<file path="src/rtl/tt_pkg.sv">
`default_nettype none
// ============================================================================
//  Module      : tt_pkg
//  Description : Shared types and constants for the truth-table extractor.
//                Holds the sweep FSM state encoding, the vector/code sizes
//                and the vector-index to code-bit mapping helper.
//  Revision    : 1.0  initial release
// ============================================================================
package tt_pkg;

    localparam int N_IN   = 4;
    localparam int N_VEC  = 16;
    localparam int CODE_W = 16;

    typedef enum logic [1:0] {
        IDLE   = 2'd0,
        DRIVE  = 2'd1,
        SAMPLE = 2'd2,
        DONE   = 2'd3
    } tt_state_e;

    // Bit of the code that the sample for vector idx ends up in. The top
    // realises this with a left shift, so this is documentation of the
    // mapping as much as a usable helper.
    function automatic logic [3:0] idx_to_bitpos(input logic [3:0] idx);
        return 4'(N_VEC - 1) - idx;
    endfunction

endpackage
`default_nettype wire

</file>
<file path="src/rtl/bit_sync2.sv">
`default_nettype none
// ============================================================================
//  Module      : bit_sync2
//  Description : Two-flop synchronizer for a single asynchronous bit.
//  Ports       : clk    - sampling clock
//                rst_n  - asynchronous active-low reset (flops clear to 0)
//                i_d    - asynchronous input
//                o_q    - synchronized output (second flop)
//  Revision    : 1.0  initial release
// ============================================================================
module bit_sync2 (
    input  logic clk,
    input  logic rst_n,
    input  logic i_d,
    output logic o_q
);

    logic r_meta;
    logic r_sync;

    always_ff @(posedge clk or negedge rst_n) begin
        if (!rst_n) begin
            r_meta <= 1'b0;
            r_sync <= 1'b0;
        end else begin
            r_meta <= i_d;
            r_sync <= r_meta;
        end
    end

    assign o_q = r_sync;

endmodule
`default_nettype wire

</file>
<file path="src/rtl/truth_table_extractor.sv">
`default_nettype none
// ============================================================================
//  Module      : truth_table_extractor
//  Description : Sweeps all 16 input vectors of a 4-input combinational gate,
//                waits SETTLE_CYCLES per vector, samples the gate output
//                through a 2-flop synchronizer and rebuilds the 16-bit
//                truth-table code (vector idx lands in code[15-idx]).
//  Ports       : clk, rst_n         - clock, async active-low reset
//                start, abort       - sweep control (abort wins)
//                in1..in4           - registered vector, in1 = MSB
//                out                - gate output (asynchronous)
//                busy, done         - sweep in progress / 1-cycle completion
//                code, match        - last code, code == EXPECT_CODE
//  Options     : TT_MAJORITY_VOTE_EN - 3-cycle sample with 2-of-3 majority
//  Revision    : 1.0  initial release
// ============================================================================
import tt_pkg::*;

module truth_table_extractor #(
    parameter int          SETTLE_CYCLES = 4,      // >= 3, sync eats 2
    parameter logic [15:0] EXPECT_CODE   = 16'h0643,
    parameter int          CNT_W         = 8       // SETTLE_CYCLES < 2**CNT_W
) (
    input  logic        clk,
    input  logic        rst_n,
    input  logic        start,
    input  logic        abort,
    output logic        in1,
    output logic        in2,
    output logic        in3,
    output logic        in4,
    input  logic        out,
    output logic        busy,
    output logic        done,
    output logic [15:0] code,
    output logic        match
);

    localparam logic [CNT_W-1:0] c_CNT_LAST = CNT_W'(SETTLE_CYCLES - 1);
    localparam logic [3:0]       c_IDX_LAST = 4'(N_VEC - 1);

    tt_state_e          r_state;
    logic [3:0]         r_idx;
    logic [CNT_W-1:0]   r_cnt;
    logic [3:0]         r_vec;
    logic [CODE_W-1:0]  r_sr;
    logic [CODE_W-1:0]  r_code;
    logic               r_match;
    logic               w_sync;
    logic               w_bit;

    bit_sync2 u_out_sync (
        .clk   (clk),
        .rst_n (rst_n),
        .i_d   (out),
        .o_q   (w_sync)
    );

`ifdef TT_MAJORITY_VOTE_EN
    logic [1:0] r_vote;   // vote cycle within SAMPLE: 0, 1, 2
    logic [1:0] r_v;      // first two votes

    // Third vote is taken live on the final SAMPLE cycle.
    assign w_bit = (r_v[0] & r_v[1]) | (r_v[0] & w_sync) | (r_v[1] & w_sync);
`else
    assign w_bit = w_sync;
`endif

    always_ff @(posedge clk or negedge rst_n) begin
        if (!rst_n) begin
            r_state <= IDLE;
            r_idx   <= '0;
            r_cnt   <= '0;
            r_vec   <= '0;
            r_sr    <= '0;
            r_code  <= '0;
            r_match <= 1'b0;
`ifdef TT_MAJORITY_VOTE_EN
            r_vote  <= '0;
            r_v     <= '0;
`endif
        end else if (abort && (r_state == DRIVE || r_state == SAMPLE)) begin
            // Drop the partial sweep; code/match keep the last full result.
            r_state <= IDLE;
            r_idx   <= '0;
            r_cnt   <= '0;
            r_vec   <= '0;
            r_sr    <= '0;
`ifdef TT_MAJORITY_VOTE_EN
            r_vote  <= '0;
`endif
        end else begin
            case (r_state)
                IDLE: begin
                    r_vec <= '0;
                    if (start && !abort) begin
                        r_state <= DRIVE;
                        r_idx   <= '0;
                        r_cnt   <= '0;
                        r_sr    <= '0;
                    end
                end
                DRIVE: begin
                    r_cnt <= r_cnt + 1'b1;
                    if (r_cnt == c_CNT_LAST) begin
                        r_state <= SAMPLE;
                    end
                end
                SAMPLE: begin
`ifdef TT_MAJORITY_VOTE_EN
                    if (r_vote != 2'd2) begin
                        r_v[r_vote[0]] <= w_sync;
                        r_vote         <= r_vote + 2'd1;
                    end else begin
                        r_vote <= '0;
`endif
                        r_sr <= {r_sr[CODE_W-2:0], w_bit};
                        if (r_idx == c_IDX_LAST) begin
                            r_state <= DONE;
                        end else begin
                            r_idx   <= r_idx + 4'd1;
                            r_vec   <= r_idx + 4'd1;
                            r_cnt   <= '0;
                            r_state <= DRIVE;
                        end
`ifdef TT_MAJORITY_VOTE_EN
                    end
`endif
                end
                DONE: begin
                    r_code  <= r_sr;
                    r_match <= (r_sr == EXPECT_CODE);
                    r_idx   <= '0;
                    r_vec   <= '0;
                    r_state <= IDLE;
                end
                default: r_state <= IDLE;
            endcase
        end
    end

    assign {in1, in2, in3, in4} = r_vec;
    assign busy  = (r_state == DRIVE) || (r_state == SAMPLE);
    assign done  = (r_state == DONE);
    assign code  = r_code;
    assign match = r_match;

endmodule
`default_nettype wire

</file>
<file path="config.mk">
export PLATFORM = ihp-sg13g2
export DESIGN_NAME = truth_table_extractor
export DESIGN_NICKNAME = d
export VERILOG_FILES = /design/src/rtl/tt_pkg.sv /design/src/rtl/bit_sync2.sv /design/src/rtl/truth_table_extractor.sv
export SDC_FILE = /design/constraint.sdc
export NUM_CORES = 1
export LEC_CHECK = 0
export BUFFER_PORTS_ARGS = -buffer_cell sg13g2_buf_4
export CAP_MARGIN = 40
export CORE_AREA = 18 18 118 121
export CTS_BUF_LIST = sg13g2_buf_8
export DETAILED_ROUTE_END_ITERATION = 10
export DIE_AREA = 0 0 136 139
export GPL_ROUTABILITY_DRIVEN = 0
export GPL_TIMING_DRIVEN = 0
export PLACE_DENSITY_LB_ADDON = 0.3
export SYNTH_ARGS = -nofsm -noshare
export SYNTH_HDL_FRONTEND = slang
export SYNTH_HIERARCHICAL = 1
export SYNTH_SLANG_ARGS = --single-unit
</file>
<file path="constraint.sdc">
create_clock -name clk -period 1.55 [get_ports clk]
set_clock_uncertainty 0.05 [all_clocks]
set_input_delay 0.0775 -clock clk [delete_from_list [all_inputs] [get_ports clk]]
set_output_delay 0.0775 -clock clk [all_outputs]
set_load 0.01 [all_outputs]
</file>
======== After elaboration in Yosys (flattened, before gate mapping) ========
Cells that the tools add are included.
storage, ports and cells
  output and inout port bits .............. 23
  logic and storage cells ................. 55
  register bits after elaboration ......... 53
operators by class
  multiplexer cells ....................... 18
  equality and inequality tests ........... 9
  add/sub/neg operators ................... 2
  reduce and logical (&&, ||, !) cells .... 16
  bitwise operators ....................... 1
operator list
  kind                    number
  $mux W16                2
  $pmux W16 S2            1
  $mux W8                 3
  $pmux W8 S3             1
  $eq A16 B11 Y1 const B  1
  $mux W4                 4
  $pmux W4 S3             1
  $ne A3 B3 Y1 const B    3
  $add A8 B1 Y8 const B   1
  $eq A8 B2 Y1 const B    1
  $mux W2                 4
  $pmux W2 S4             1
  $pmux W4 S2             1
  $reduce_and A2 Y1       4
  $reduce_bool A4 Y1      2
  $reduce_and A3 Y1       2
  $reduce_bool A3 Y1      2
  $add A4 B1 Y4 const B   1
  $eq A2 B2 Y1 const B    2
  $eq A4 B4 Y1 const B    1
  $eq A2 B1 Y1 const B    1
  $logic_and A1 B1 Y1     2
  $logic_not A2 Y1        1
  $reduce_or A2 Y1        1
  other kinds (3)         3

======== Depth between registers and ports, before layout ========
Gate-level depths: netlist of run 1.
  word-level depth ........................ 5
  mapped depth ............................ 8

======== Cells and area by module ========
Netlist of run 1, hierarchy kept.
modules (own cells, without submodules)
  module                 area an instance (um^2)  times used  cells an instance  sequential area each (um^2)
  truth_table_extractor  4,079.9                  1           208                2,498.4
  bit_sync2              98.0                     1           2                  98.0

======== Worst setup path after synthesis of run 1 ========
Ideal clock, no wire load.
  path type ............................... flip-flop to flip-flop
  start ................................... register r_idx[0]
  end ..................................... register r_cnt[4]
  data required time ...................... 1,382 ps
  arrival time ............................ 971 ps
  setup time .............................. 118 ps
  cell stages (with the launch flop) ...... 8
  setup slack ............................. 411 ps
  clock period less this slack ............ 1,139 ps
  path through ............................ dfrbpq_1 > and3_1 > buf_8 > and4_2 > or3_1 > buf_8 > nor3_2 > mux2_1
on the way
  word-level cells in the longest chain between the ends .. 3
ends and longest elaborated chain
  element                      line                          RTL
  start, declared              truth_table_extractor.sv:43   logic [3:0] r_idx;
  start signal, assigned       truth_table_extractor.sv:121  r_idx <= r_idx + 4'd1;
  $eq A4 B4 Y1                 truth_table_extractor.sv:118  if (r_idx == c_IDX_LAST) begin
  $ne A3 B3 Y1 (no line)       --
  $reduce_and A3 Y1 (no line)  --
  end signal, assigned         truth_table_extractor.sv:104  r_cnt <= r_cnt + 1'b1;
  end, declared                truth_table_extractor.sv:44   logic [CNT_W-1:0] r_cnt;
Every way passes these cells.
A chain may end at the register's enable or synchronous reset.

======== Worst setup path after layout of run 1 ========
  start ................................... register r_state[1]
  end ..................................... register r_sr[14]
on the way
  word-level cells in the longest chain between the ends .. 5
  elaborated cells between the ends (all ways) .. 10
  classes of those cells .................. eq/ne (3); mux (2); reduce/logical (5)
ends and longest elaborated chain
  element                                                       line                                                      RTL
  start, declared                                               truth_table_extractor.sv:42                               tt_state_e r_state;
  start signal, assigned                                        truth_table_extractor.sv:71                               r_state <= IDLE;
  start signal, assigned                                        truth_table_extractor.sv:84                               r_state <= IDLE;
  start signal, assigned                                        truth_table_extractor.sv:97                               r_state <= DRIVE;
  $eq A2 B1 Y1 or $eq A2 B2 Y1 (tied branches)                  truth_table_extractor.sv:82, truth_table_extractor.sv:93
  $logic_or A1 B1 Y1                                            truth_table_extractor.sv:82                               end else if (abort && (r_state == DRIVE || r_state == SAMPLE)) begin
  $logic_and A1 B1 Y1                                           truth_table_extractor.sv:82
  $ne A3 B3 Y1 (no line) or $reduce_bool A3 Y1 (tied branches)  --
  $reduce_and A2 Y1 (no line)                                   --
  end signal, assigned                                          truth_table_extractor.sv:117                              r_sr <= {r_sr[CODE_W-2:0], w_bit};
  end, declared                                                 truth_table_extractor.sv:46                               logic [CODE_W-1:0] r_sr;
Parallel ways exist; a longest one is shown, timed or not.

==> results.md, run 1 <==
* Delay of the slowest cell on the worst path at 180 ps
* Final Slew Violations at 0
* LEAKAGE at 0.3546 uW
* Syn Nets at 215
* Pins over their fanout limit at 0
* DIE HEIGHT at 139 um
* Largest area contributor in the netlist: dfrbpq_1
* Worst Path Arrival at 1360 ps
* Synth warnings at 4
* Number of fillers in the final layout at 578
* Achievable Freq at 736.6 MHz
* Rows at 27
* H-tree levels at 3
* Most frequent cells in the layout: 53 x dfrbpq_1, 29 x inv_1, 27 x buf_4
* Distinct cells, synth at 27
* Period utilization at 87.59%
* Sequential-to-total area share from yosys stat at 62.15%
* Final WL at 6.252 mm
* Crit end category: flop
* Sw Share at 16.30%
* Routed length on Metal2 at 3.220 mm
* Remaining Overflow, GRT at 0
* Worst slew margin at 88.56%
* Power per cell area at 594.9 nW/um2
* Highest Signal Layer: Metal4
* Mapped Area at 4179 um2
* Final ANT Viol Nets at 0
* Crit path max-delay family: buffers and inverters
* Final nets at 269
* Dominant cells by area after synthesis: dfrbpq_1 62%, mux2_1 6.5%, a22oi_1 4.4%, inv_1 3.4%, o21ai_1 3.3%
* Mux cell area share after synthesis at 6.514%
* Setup TNS at 0 ps
* Most used cell, CP: buf_2
* Sink count of the clock tree at 53
* Antenna violations before repair at 0
* Final hold violation count at 0
* Cell-internal power at 2452 uW
* Worst skew pair latency at 170 ps
* Critical Path RT at 1560 ps
* Vias in the first global route at 1,665
* DR DRC count at 0
* Clk slew on worst S/H paths at 30 ps
* Critical Path Slowest Stage Cell: dfrbpq_1
* Post-DP Area at 4679 um2
* Port bufs at 27
* Clock Power Share at 25.5%
* Drt first pass iters at 4
* Global-route usage over all layers at 4.856%
* Routed Metal3 length at 2.957 mm
* Die X at 136 um
* Max FO, Critical Path at 8
* CTS tree: done
* Simple-gate share of the synthesized area at 13.03%
* Peak supply drop at 3844 uV
* Clock root buffer: buf_8
* Psw at 477.8 uW
* DRT iter0 DRCs at 115
* Wire per inst at 23.59 um
* Main combinational cell family by area after synthesis: simple AND/OR/NAND/NOR gates
* Max Cap Viol at 0
* Largest net degree at the start of global routing at 9
* Share of layout cells above drive strength 1 at 16.60%
* Comb power frac at 8.0%
* Num ports at 28
* Setup Crit Path Kind: flop to flop
* Tmin final at 1358 ps
* Mapped Cells at 210
* Crit start category: flop
* Most common cell after layout, fill and taps aside: dfrbpq_1
* Routed Metal4 length at 75 um
* Vias per inst at 5.955
* Final instance area at 4926 um2
* Antenna Cells at 0
* Compound-Gate Fraction of Synth Area at 10.36%
* Synth top area share at 62.15%
* First-pass GRT wire length at 10.03 mm
* DP Wirelength at 4.735 mm
* Final Non-Filler Cells at 265
* Worst min-delay path class: input port to flop
* Buf+Inv Stages, Crit Path at 6
* Synthesized area per cell at 19.90 um2
* Layout area overhead at 17.89%
* Sequential power share at 66.5%
* Die ar. at 18,900 um2
* Xor/xnor share of the synthesized area at 2.085%
* Clock Path Buffers at 2
* Worst slew pin tran at 286.8 ps
* Via count at 1,578
* Setup Buffers After CTS at 0
* RSZ-0062 raised after global routing: false
* Initial core utilization at 41.21%
* Tap cells at 0
* Status: completed
* CP cell instances: buf_2 -> buf_1 -> nor2b_1 -> nand2_1 -> and2_1 -> buf_1 -> buf_2 -> buf_2 -> a22oi_1 -> inv_1
* Placed insts at 252
* Yosys reg bits at 53
* CTS Buf Count at 9
* Core area at 10,140 um2
* Final setup vio count at 0
area by class of cell:
| cell class | count | area (um2) | share of cell area [%] |
|---|---|---|---|
| Clock buffer | 9 | 212.3 | 4.309 |
| Buffer | 9 | 103.4 | 2.099 |
| Inverter | 26 | 141.5 | 2.873 |
| Sequential cell | 53 | 2596 | 52.71 |
| Clock inverter | 3 | 16.33 | 0.3315 |
| Multi-Input combinational cell | 122 | 1337 | 27.15 |
| Timing Repair Buffer | 43 | 518.9 | 10.53 |
cell usage after synthesis:
cell	number
nor3_1	3
nor2_1	10
and4_2	1
and3_1	1
xor2_1	4
buf_8	2
dfrbpq_1	53
buf_2	3
buf_1	4
nand2_1	13
nor4_1	5
nand2b_1	2
nand3b_1	1
inv_1	26
and2_1	3
or2_1	4
nand4_1	5
or3_1	3
a21o_1	6
nor2b_1	4
nor3_2	1
a22oi_1	17
a21oi_1	4
nand3_1	3
xnor2_1	2
mux2_1	15
o21ai_1	15
per-layer routing:
metal,GRT usage (%),up-vias
Metal5,0,-
Metal4,0,0
Metal3,8.523,25
Metal2,11.10,678
Metal1,-,875
timing repair:
item	CTS	global route
gates resized for setup	0	1
hold buffers	1	0
endpoints found under the setup margin	0	1
endpoints found under the hold margin	1	0
worst register-to-register path, delay by kind of cell (launching register included):
family | cells | stage delay [ps]
simple gates | 3 | 280
compound gates | 1 | 100
buf+inv | 6 | 630
flops | 1 | 180
kinds of logic after synthesis:
group,count (synthesis)
AOI/OAI and AO/OA,42
xor gates and xnor gates,6
and+or+nand+nor,59
buffers and inverters,35
DFF,53
muxes,15
flip-flops by register name, summed over array words and instances, names as in the netlist:
name,count
code,16
r_sr,16
r_cnt,8
r_idx,4
r_vec,4
r_state,2
match,1
u_out_sync/o_q,1
u_out_sync/r_meta,1
power groups by stage:
stage	sequential, uW	clock (uW)	combinational [uW]
5_1_grt	1950	826	266
3_5_place_dp	1970	0	234
2_1_floorplan	1960	0	140
3_3_place_gp	1960	0	219
4_1_cts	1950	767	238
6_report	1950	747	235
path summary, 6_finish.rpt:
kind                                   start        endpoint  slack [ps]  cells after the start
setup / recovery                  r_state[1]        r_sr[14]         190                     10
hold / removal                         start      r_state[0]          80                      3
setup reg to reg                  r_state[1]        r_sr[14]         190                     10
hold reg to reg            u_out_sync/r_meta  u_out_sync/o_q         140                      0
max in group asynchronous              rst_n         code[2]         740                      4
min in group asynchronous              rst_n         r_sr[5]         180                      2
per-stage QoR:
step	power [uW]	util, %	setup slack, ps	hold WS, ps
after floorplan	2102	-	410.6	59.73
after global placement	2184	45.07	341.3	119.9
after detailed placement	2201	46.14	172.2	120.5
after CTS	2952	48.56	156.2	72.62
after global routing	3044	48.58	58.07	80.88
final	2931	48.58	192.4	80.84
Note: power is estimated with default switching activity, not from simulation.
==> inputs of run 2 (changes only) <==
Settings changed: CORE_AREA 18 18 118 121 to 18 18 149 152, DIE_AREA 0 0 136 139 to 0 0 167 170.
==> results.md, run 2 (same netlist as run 1, synthesis figures left out) <==
* Tap cells at 0 (unchanged)
* Share of layout cells above drive strength 1 at 16.29% (was 16.60%)
* Sequential power share at 66.1% (was 66.5%)
* Remaining Overflow, GRT at 0 (unchanged)
* Most used cell, CP: buf_1 (was buf_2)
* Critical Path Slowest Stage Cell: dfrbpq_1 (unchanged)
* Worst R2R End: r_sr[6] (was r_sr[14])
* H-tree levels at 3 (unchanged)
* Critical Path RT at 1560 ps (about the same)
* Final nets at 268 (was 269)
* Sink count of the clock tree at 53 (unchanged)
* Status: completed (unchanged)
* DP Wirelength at 5.097 mm (was 4.735 mm)
* Comb power frac at 8.0% (about the same)
* Vias per inst at 6.144 (was 5.955)
* Num ports at 28 (unchanged)
* CTS tree: done (unchanged)
* Antenna violations before repair at 0 (unchanged)
* CTS Buf Count at 9 (unchanged)
* Wire per inst at 25.81 um (was 23.59 um)
* Antenna Cells at 0 (unchanged)
* Largest net degree at the start of global routing at 9 (unchanged)
* Post-DP Area at 4672 um2 (was 4679 um2)
* Clock root buffer: buf_8 (unchanged)
* Delay of the slowest cell on the worst path at 180 ps (about the same)
* Clock Path Buffers at 2 (unchanged)
* Achievable Freq at 718.3 MHz (was 736.6 MHz)
* Setup TNS at 0 ps (unchanged)
* Period utilization at 89.82% (was 87.59%)
* Max Cap Viol at 0 (unchanged)
* Worst skew pair latency at 180 ps (was 170 ps)
* Most frequent cells in the layout: 53 x dfrbpq_1, 29 x inv_1, 27 x buf_4 (unchanged)
* Setup Crit Path Kind: flop to flop (unchanged)
* Die X at 167 um (was 136 um)
* R2r setup slk at 160 ps (was 190 ps)
* Port bufs at 27 (unchanged)
* DR DRC count at 0 (unchanged)
* Peak supply drop at 3458 uV (was 3844 uV)
* CP cell instances: buf_2 -> buf_1 -> o21ai_1 -> and2_1 -> buf_1 -> buf_2 -> buf_1 -> a22oi_1 -> inv_1 (was buf_2 -> buf_1 -> nor2b_1 -> nand2_1 -> and2_1 -> buf_1 -> buf_2 -> buf_2 -> a22oi_1 -> inv_1)
* DRT iter0 DRCs at 93 (was 115)
* First-pass GRT wire length at 10.86 mm (was 10.03 mm)
* Worst slew pin tran at 289.6 ps (was 286.8 ps)
* Vias in the first global route at 1,691 (was 1,665)
* Pins over their fanout limit at 0 (unchanged)
* Psw at 498.8 uW (was 477.8 uW)
* Core area at 17,270 um2 (was 10,140 um2)
* Tmin final at 1392 ps (was 1358 ps)
* Min-Delay Path Depth at 3 (unchanged)
* R2r worst-path depth at 9 (was 10)
* Crit start category: flop (unchanged)
* Die ar. at 28,390 um2 (was 18,900 um2)
* Buf+Inv Stages, Crit Path at 6 (unchanged)
* Final setup vio count at 0 (unchanged)
* Sw Share at 16.91% (was 16.30%)
* Rows at 35 (was 27)
* Cell-internal power at 2451 uW (was 2452 uW)
* DIE HEIGHT at 170 um (was 139 um)
* Clk slew on worst S/H paths at 30 ps (about the same)
* Min-delay src: start (unchanged)
* Final ANT Viol Nets at 0 (unchanged)
* Initial core utilization at 24.19% (was 41.21%)
* Worst slew margin at 88.45% (was 88.56%)
* Final hold violation count at 0 (unchanged)
* Final WL at 6.814 mm (was 6.252 mm)
* Final Util at 28.47% (was 48.58%)
* Global-route usage over all layers at 3.465% (was 4.856%)
* Final Slew Violations at 0 (unchanged)
* RR Startpoint: r_state[1] (unchanged)
* Layout area overhead at 17.67% (was 17.89%)
* Worst min-delay path class: input port to flop (unchanged)
* LEAKAGE at 0.7963 uW (was 0.3546 uW)
* Crit path max-delay family: buffers and inverters (unchanged)
* Drt first pass iters at 4 (unchanged)
* Hold Path End: r_state[0] (unchanged)
* Crit end category: flop (unchanged)
* Setup Buffers After CTS at 0 (unchanged)
* Final instance area at 4917 um2 (was 4926 um2)
* Hold WS at 69.83 ps (was 80.84 ps)
* Max FO, Critical Path at 8 (unchanged)
* Most common cell after layout, fill and taps aside: dfrbpq_1 (unchanged)
* RSZ-0062 raised after global routing: false (unchanged)
* Via count at 1,622 (was 1,578)
* Worst Path Arrival at 1400 ps (was 1360 ps)
* Clock Power Share at 26.0% (was 25.5%)
* Power per cell area at 600.0 nW/um2 (was 594.9 nW/um2)
## run 2: changes by cell type in the layout (fill, tap and decap cells not counted)
| cell | change |
|---|---|
| buf_2 | -1 |
## run 2: layout make-up
cell class	count	area (um2)
clock inverter	3	16.33
clock buffer	9	212.3
inverter	26	141.5
buffer	9	103.4
fill	1164	12360
sequential	53	2596
timing repair buffer	42	509.8
multi-input combinational	122	1337
## run 2: worst max-delay path by stage
stage                    start        to  cells past startpoint
floorplan             r_idx[0]  r_cnt[4]                      7
global placement      r_idx[0]  r_cnt[4]                      7
detailed placement  r_state[1]  r_sr[14]                      9
CTS                 r_state[1]   r_sr[6]                      9
global route        r_state[1]  r_sr[12]                     10
finish              r_state[1]   r_sr[6]                      9
## run 2: repair_timing
action	CTS	global route
hold endpoints to repair	1	0
gates resized for setup	0	0
hold buffers	1	0
## run 2: metal layers
layer / GRT usage, % / routed length, um / up-vias
Metal2: 8.653 / 3537 / 740
Metal4: 0 / 67 / 0
Metal1: - / - / 870
Metal5: 0 / 0 / -
Metal3: 5.601 / 3209 / 12
## run 2: worst reg2reg max path: cells and delay by family (launching register included)
kind,cells,stage delay (ps)
simple gates,1,110
compound gates,2,230
buf+inv,6,690
flops,1,180
## run 2: power by group through the flow
stage               clock network [uW]  registers (uW)  logic, uW
global placement                     0            1970        224
CTS                                786            1950        240
finish                             766            1950        235
global route                       832            1950        266
detailed placement                   0            1970        237
floorplan                            0            1960        140
## run 2: stage by stage
step           instances  total power, uW  worst slack (ps)
6_report             264             2950             157.8
5_1_grt              264             3053             6.198
4_1_cts              264             2976             152.2
3_5_place_dp         251             2204             172.1
3_3_place_gp         237             2190             331.2
2_1_floorplan        210             2102             410.6
==> inputs of run 3 (changes only) <==
Settings changed: BUFFER_PORTS_ARGS -buffer_cell sg13g2_buf_4 to not set, CORE_AREA 18 18 149 152 to 18 18 151 154, DIE_AREA 0 0 167 170 to 0 0 169 172, DONT_BUFFER_PORTS set to 1, SYNTH_HIERARCHICAL 1 to not set.
==> results.md, run 3 <==
* Number of fillers in the final layout at 1,156 (was 1,164)
* First-pass GRT wire length at 10.78 mm (was 10.86 mm)
* Final ANT Viol Nets at 0 (unchanged)
* Max FO, Critical Path at 8 (unchanged)
* Clock Power Share at 25.5% (was 26.0%)
* Die ar. at 29,070 um2 (was 28,390 um2)
* Layout area overhead at 8.347% (was 17.67%)
* Tap cells at 0 (unchanged)
* Vias per inst at 6.451 (was 6.144)
* Final nets at 237 (was 268)
* Worst Path Arrival at 1400 ps (about the same)
* Routed length on Metal2 at 3.587 mm (was 3.537 mm)
* Sink count of the clock tree at 53 (unchanged)
* Achievable Freq at 718.9 MHz (was 718.3 MHz)
* Most common cell after layout, fill and taps aside: dfrbpq_1 (unchanged)
* Port bufs at 0 (was 27)
* Share of layout cells above drive strength 1 at 9.013% (was 16.29%)
* Final hold violation count at 0 (unchanged)
* RSZ-0062 raised after global routing: false (unchanged)
* Crit start category: flop (unchanged)
* Dominant cells by area after synthesis: dfrbpq_1 60%, a21o_1 7.0%, mux2_1 6.7%, and2_1 3.4%, nor2_1 2.7% (was dfrbpq_1 62%, mux2_1 6.5%, a22oi_1 4.4%, inv_1 3.4%, o21ai_1 3.3%)
* Setup Buffers After CTS at 0 (unchanged)
* Routed Metal3 length at 3.117 mm (was 3.209 mm)
* Clock Path Buffers at 2 (unchanged)
* Remaining Overflow, GRT at 0 (unchanged)
* GRT busiest layer: Metal2 (unchanged)
* Critical Path RT at 1560 ps (about the same)
* Worst min-delay path class: input port to asynchronous set/reset pin (was input port to flop)
* Tmin final at 1391 ps (was 1392 ps)
* LEAKAGE at 0.8281 uW (was 0.7963 uW)
* Most frequent cells in the layout: 53 x dfrbpq_1, 24 x a21o_1, 16 x nor2_1, 16 x mux2_1, 16 x and2_1 (was 53 x dfrbpq_1, 29 x inv_1, 27 x buf_4)
* Antenna Cells at 0 (unchanged)
* Sequential-to-total area share from yosys stat at 60.03% (was 62.15%)
* Largest net degree at the start of global routing at 54 (was 9)
* Largest area contributor in the netlist: dfrbpq_1 (unchanged)
* Drt first pass iters at 4 (unchanged)
* DP Wirelength at 4.764 mm (was 5.097 mm)
* Yosys reg bits at 53 (unchanged)
* Mapped Area at 4326 um2 (was 4179 um2)
* DIE HEIGHT at 172 um (was 170 um)
* Psw at 505.0 uW (was 498.8 uW)
* DR DRC count at 0 (unchanged)
* Mapped Cells at 211 (was 210)
* Violated checks: max-fanout violations
* Clock root buffer: buf_8 (unchanged)
* Synth top cells by count: 53 x dfrbpq_1, 24 x a21o_1, 16 x and2_1, 16 x mux2_1, 16 x nor2_1 (was 53 x dfrbpq_1, 26 x inv_1, 17 x a22oi_1, 15 x mux2_1, 15 x o21ai_1)
* Peak supply drop at 3291 uV (was 3458 uV)
* Core area at 17,530 um2 (was 17,270 um2)
* Synth top area share at 60.03% (was 62.15%)
* Crit end category: flop (unchanged)
* Cell-internal power at 2471 uW (was 2451 uW)
* Initial core utilization at 24.68% (was 24.19%)
* Status: complete, but fails checks (was completed)
* CTS Buf Count at 9 (unchanged)
* H-tree levels at 3 (unchanged)
* Vias in the first global route at 1,626 (was 1,691)
* Final setup vio count at 0 (unchanged)
* Rows at 35 (unchanged)
* Syn Nets at 216 (was 215)
* Antenna violations before repair at 0 (unchanged)
* Max Cap Viol at 0 (unchanged)
* Synthesized area per cell at 20.50 um2 (was 19.90 um2)
* Ys flop type: dfrbpq_1 (unchanged)
* Num ports at 28 (unchanged)
* Sw Share at 16.97% (was 16.91%)
* Metal2 Use GR at 8.420% (was 8.653%)
* Final Slew Violations at 0 (unchanged)
* GRT Metal4 Usage at 0% (unchanged)
* Distinct cells, synth at 31 (was 27)
* Synth warnings at 1 (was 4)
* Sequential power share at 65.9% (was 66.1%)
* Wire per inst at 28.85 um (was 25.81 um)
* Setup Crit Path Kind: flop to flop (unchanged)
* Period utilization at 89.74% (was 89.82%)
* Global-route usage over all layers at 3.424% (was 3.465%)
* Die X at 169 um (was 167 um)
* Worst slew margin at 89.78% (was 88.45%)
* Worst skew pair latency at 170 ps (was 180 ps)
* Pins over their fanout limit at 1 (was 0)
* Worst slew pin tran at 256.2 ps (was 289.6 ps)
* Hold WS at 85.39 ps (was 69.83 ps)
* Via count at 1,503 (was 1,622)
* Comb power frac at 8.6% (was 8.0%)
* Clk slew on worst S/H paths at 30 ps (about the same)
* CTS tree: done (unchanged)
* DRT iter0 DRCs at 82 (was 93)
* Final WL at 6.721 mm (was 6.814 mm)
* Power per cell area at 635.1 nW/um2 (was 600.0 nW/um2)
* Most numerous cell in the Yosys netlist: dfrbpq_1 (unchanged)
* Setup TNS at 0 ps (unchanged)
* Routed Metal4 length at 16 um (was 67 um)
* GR Layer Usage Metal3 at 5.623% (was 5.601%)
## run 3: layer usage
| metal | share of wire, % | vias up |
|---|---|---|
| Metal5 | 0 | - |
| Metal4 | 0.24 | 0 |
| Metal3 | 46 | 8 |
| Metal2 | 53 | 678 |
| Metal1 | - | 817 |
## run 3: per-stage QoR
step / utilization [%] / instances / power, uW / setup slack (ps) / instance area (um2)
after floorplan: - / 211 / 2152 / 519.5 / 4326
after global placement: 24.68 / 211 / 2204 / 397.7 / 4326
after detailed placement: 24.97 / 218 / 2212 / 90.42 / 4376
after CTS: 26.46 / 232 / 2991 / 75.90 / 4638
after global routing: 26.74 / 233 / 3102 / 39.21 / 4687
final: 26.74 / 233 / 2977 / 159.1 / 4687
## run 3: layout make-up
type	count	area (um2)	share of cell area [%]
Sequential cell	53	2596	55.40
Multi-Input combinational cell	144	1584	33.80
Clock buffer	9	212.3	4.530
Timing Repair Buffer	10	128.8	2.749
Buffer	8	116.1	2.478
Inverter	6	32.66	0.6969
Clock inverter	3	16.33	0.3484
## run 3: what timing repair did
action | CTS | global route
gates resized for setup | 0 | 1
endpoints found under the hold margin | 55 | 53
hold buffers | 2 | 1
endpoints found under the setup margin | 0 | 8
## run 3: power by group through the flow
stage / Combinational, uW / Sequential [uW] / Clock (uW)
floorplan: 180 / 1970 / 0
global placement: 222 / 1980 / 0
detailed placement: 231 / 1980 / 0
CTS: 235 / 1960 / 792
global route: 286 / 1970 / 848
finish: 255 / 1960 / 759
## run 3: final timing paths
kind	depth (start not counted)	start	end	slack, ps
setup / recovery	9	r_state[0]	r_sr[12]	160
hold / removal	1	rst_n	code[3]	90
min in group clk	0	u_out_sync.r_meta	u_out_sync.o_q	140
max in group asynchronous	1	rst_n	r_cnt[5]	1320
hold reg to reg	0	u_out_sync.r_meta	u_out_sync.o_q	140
setup reg to reg	9	r_state[0]	r_sr[12]	160
## run 3: cells by family (layout without fill, tap and decap cells)
logic type,after synthesis,after routing,synth area share [%]
AND/OR/NAND/NOR,80,80,16.78
multiplexers,16,16,6.712
AO/OA/AOI/OAI,42,42,11.03
XOR/XNOR,6,6,2.013
buffers and inverters,14,36,3.440
flip-flops,53,53,60.03
## run 3: critical path: stages, from the launching register on
cell and delay, ps:
dfrbpq_1 190, buf_8 70, buf_1 140, nor2b_2 190, nand2_2 80, and2_1 90, buf_4 90, buf_8 80
buf_1 140, a21o_1 140
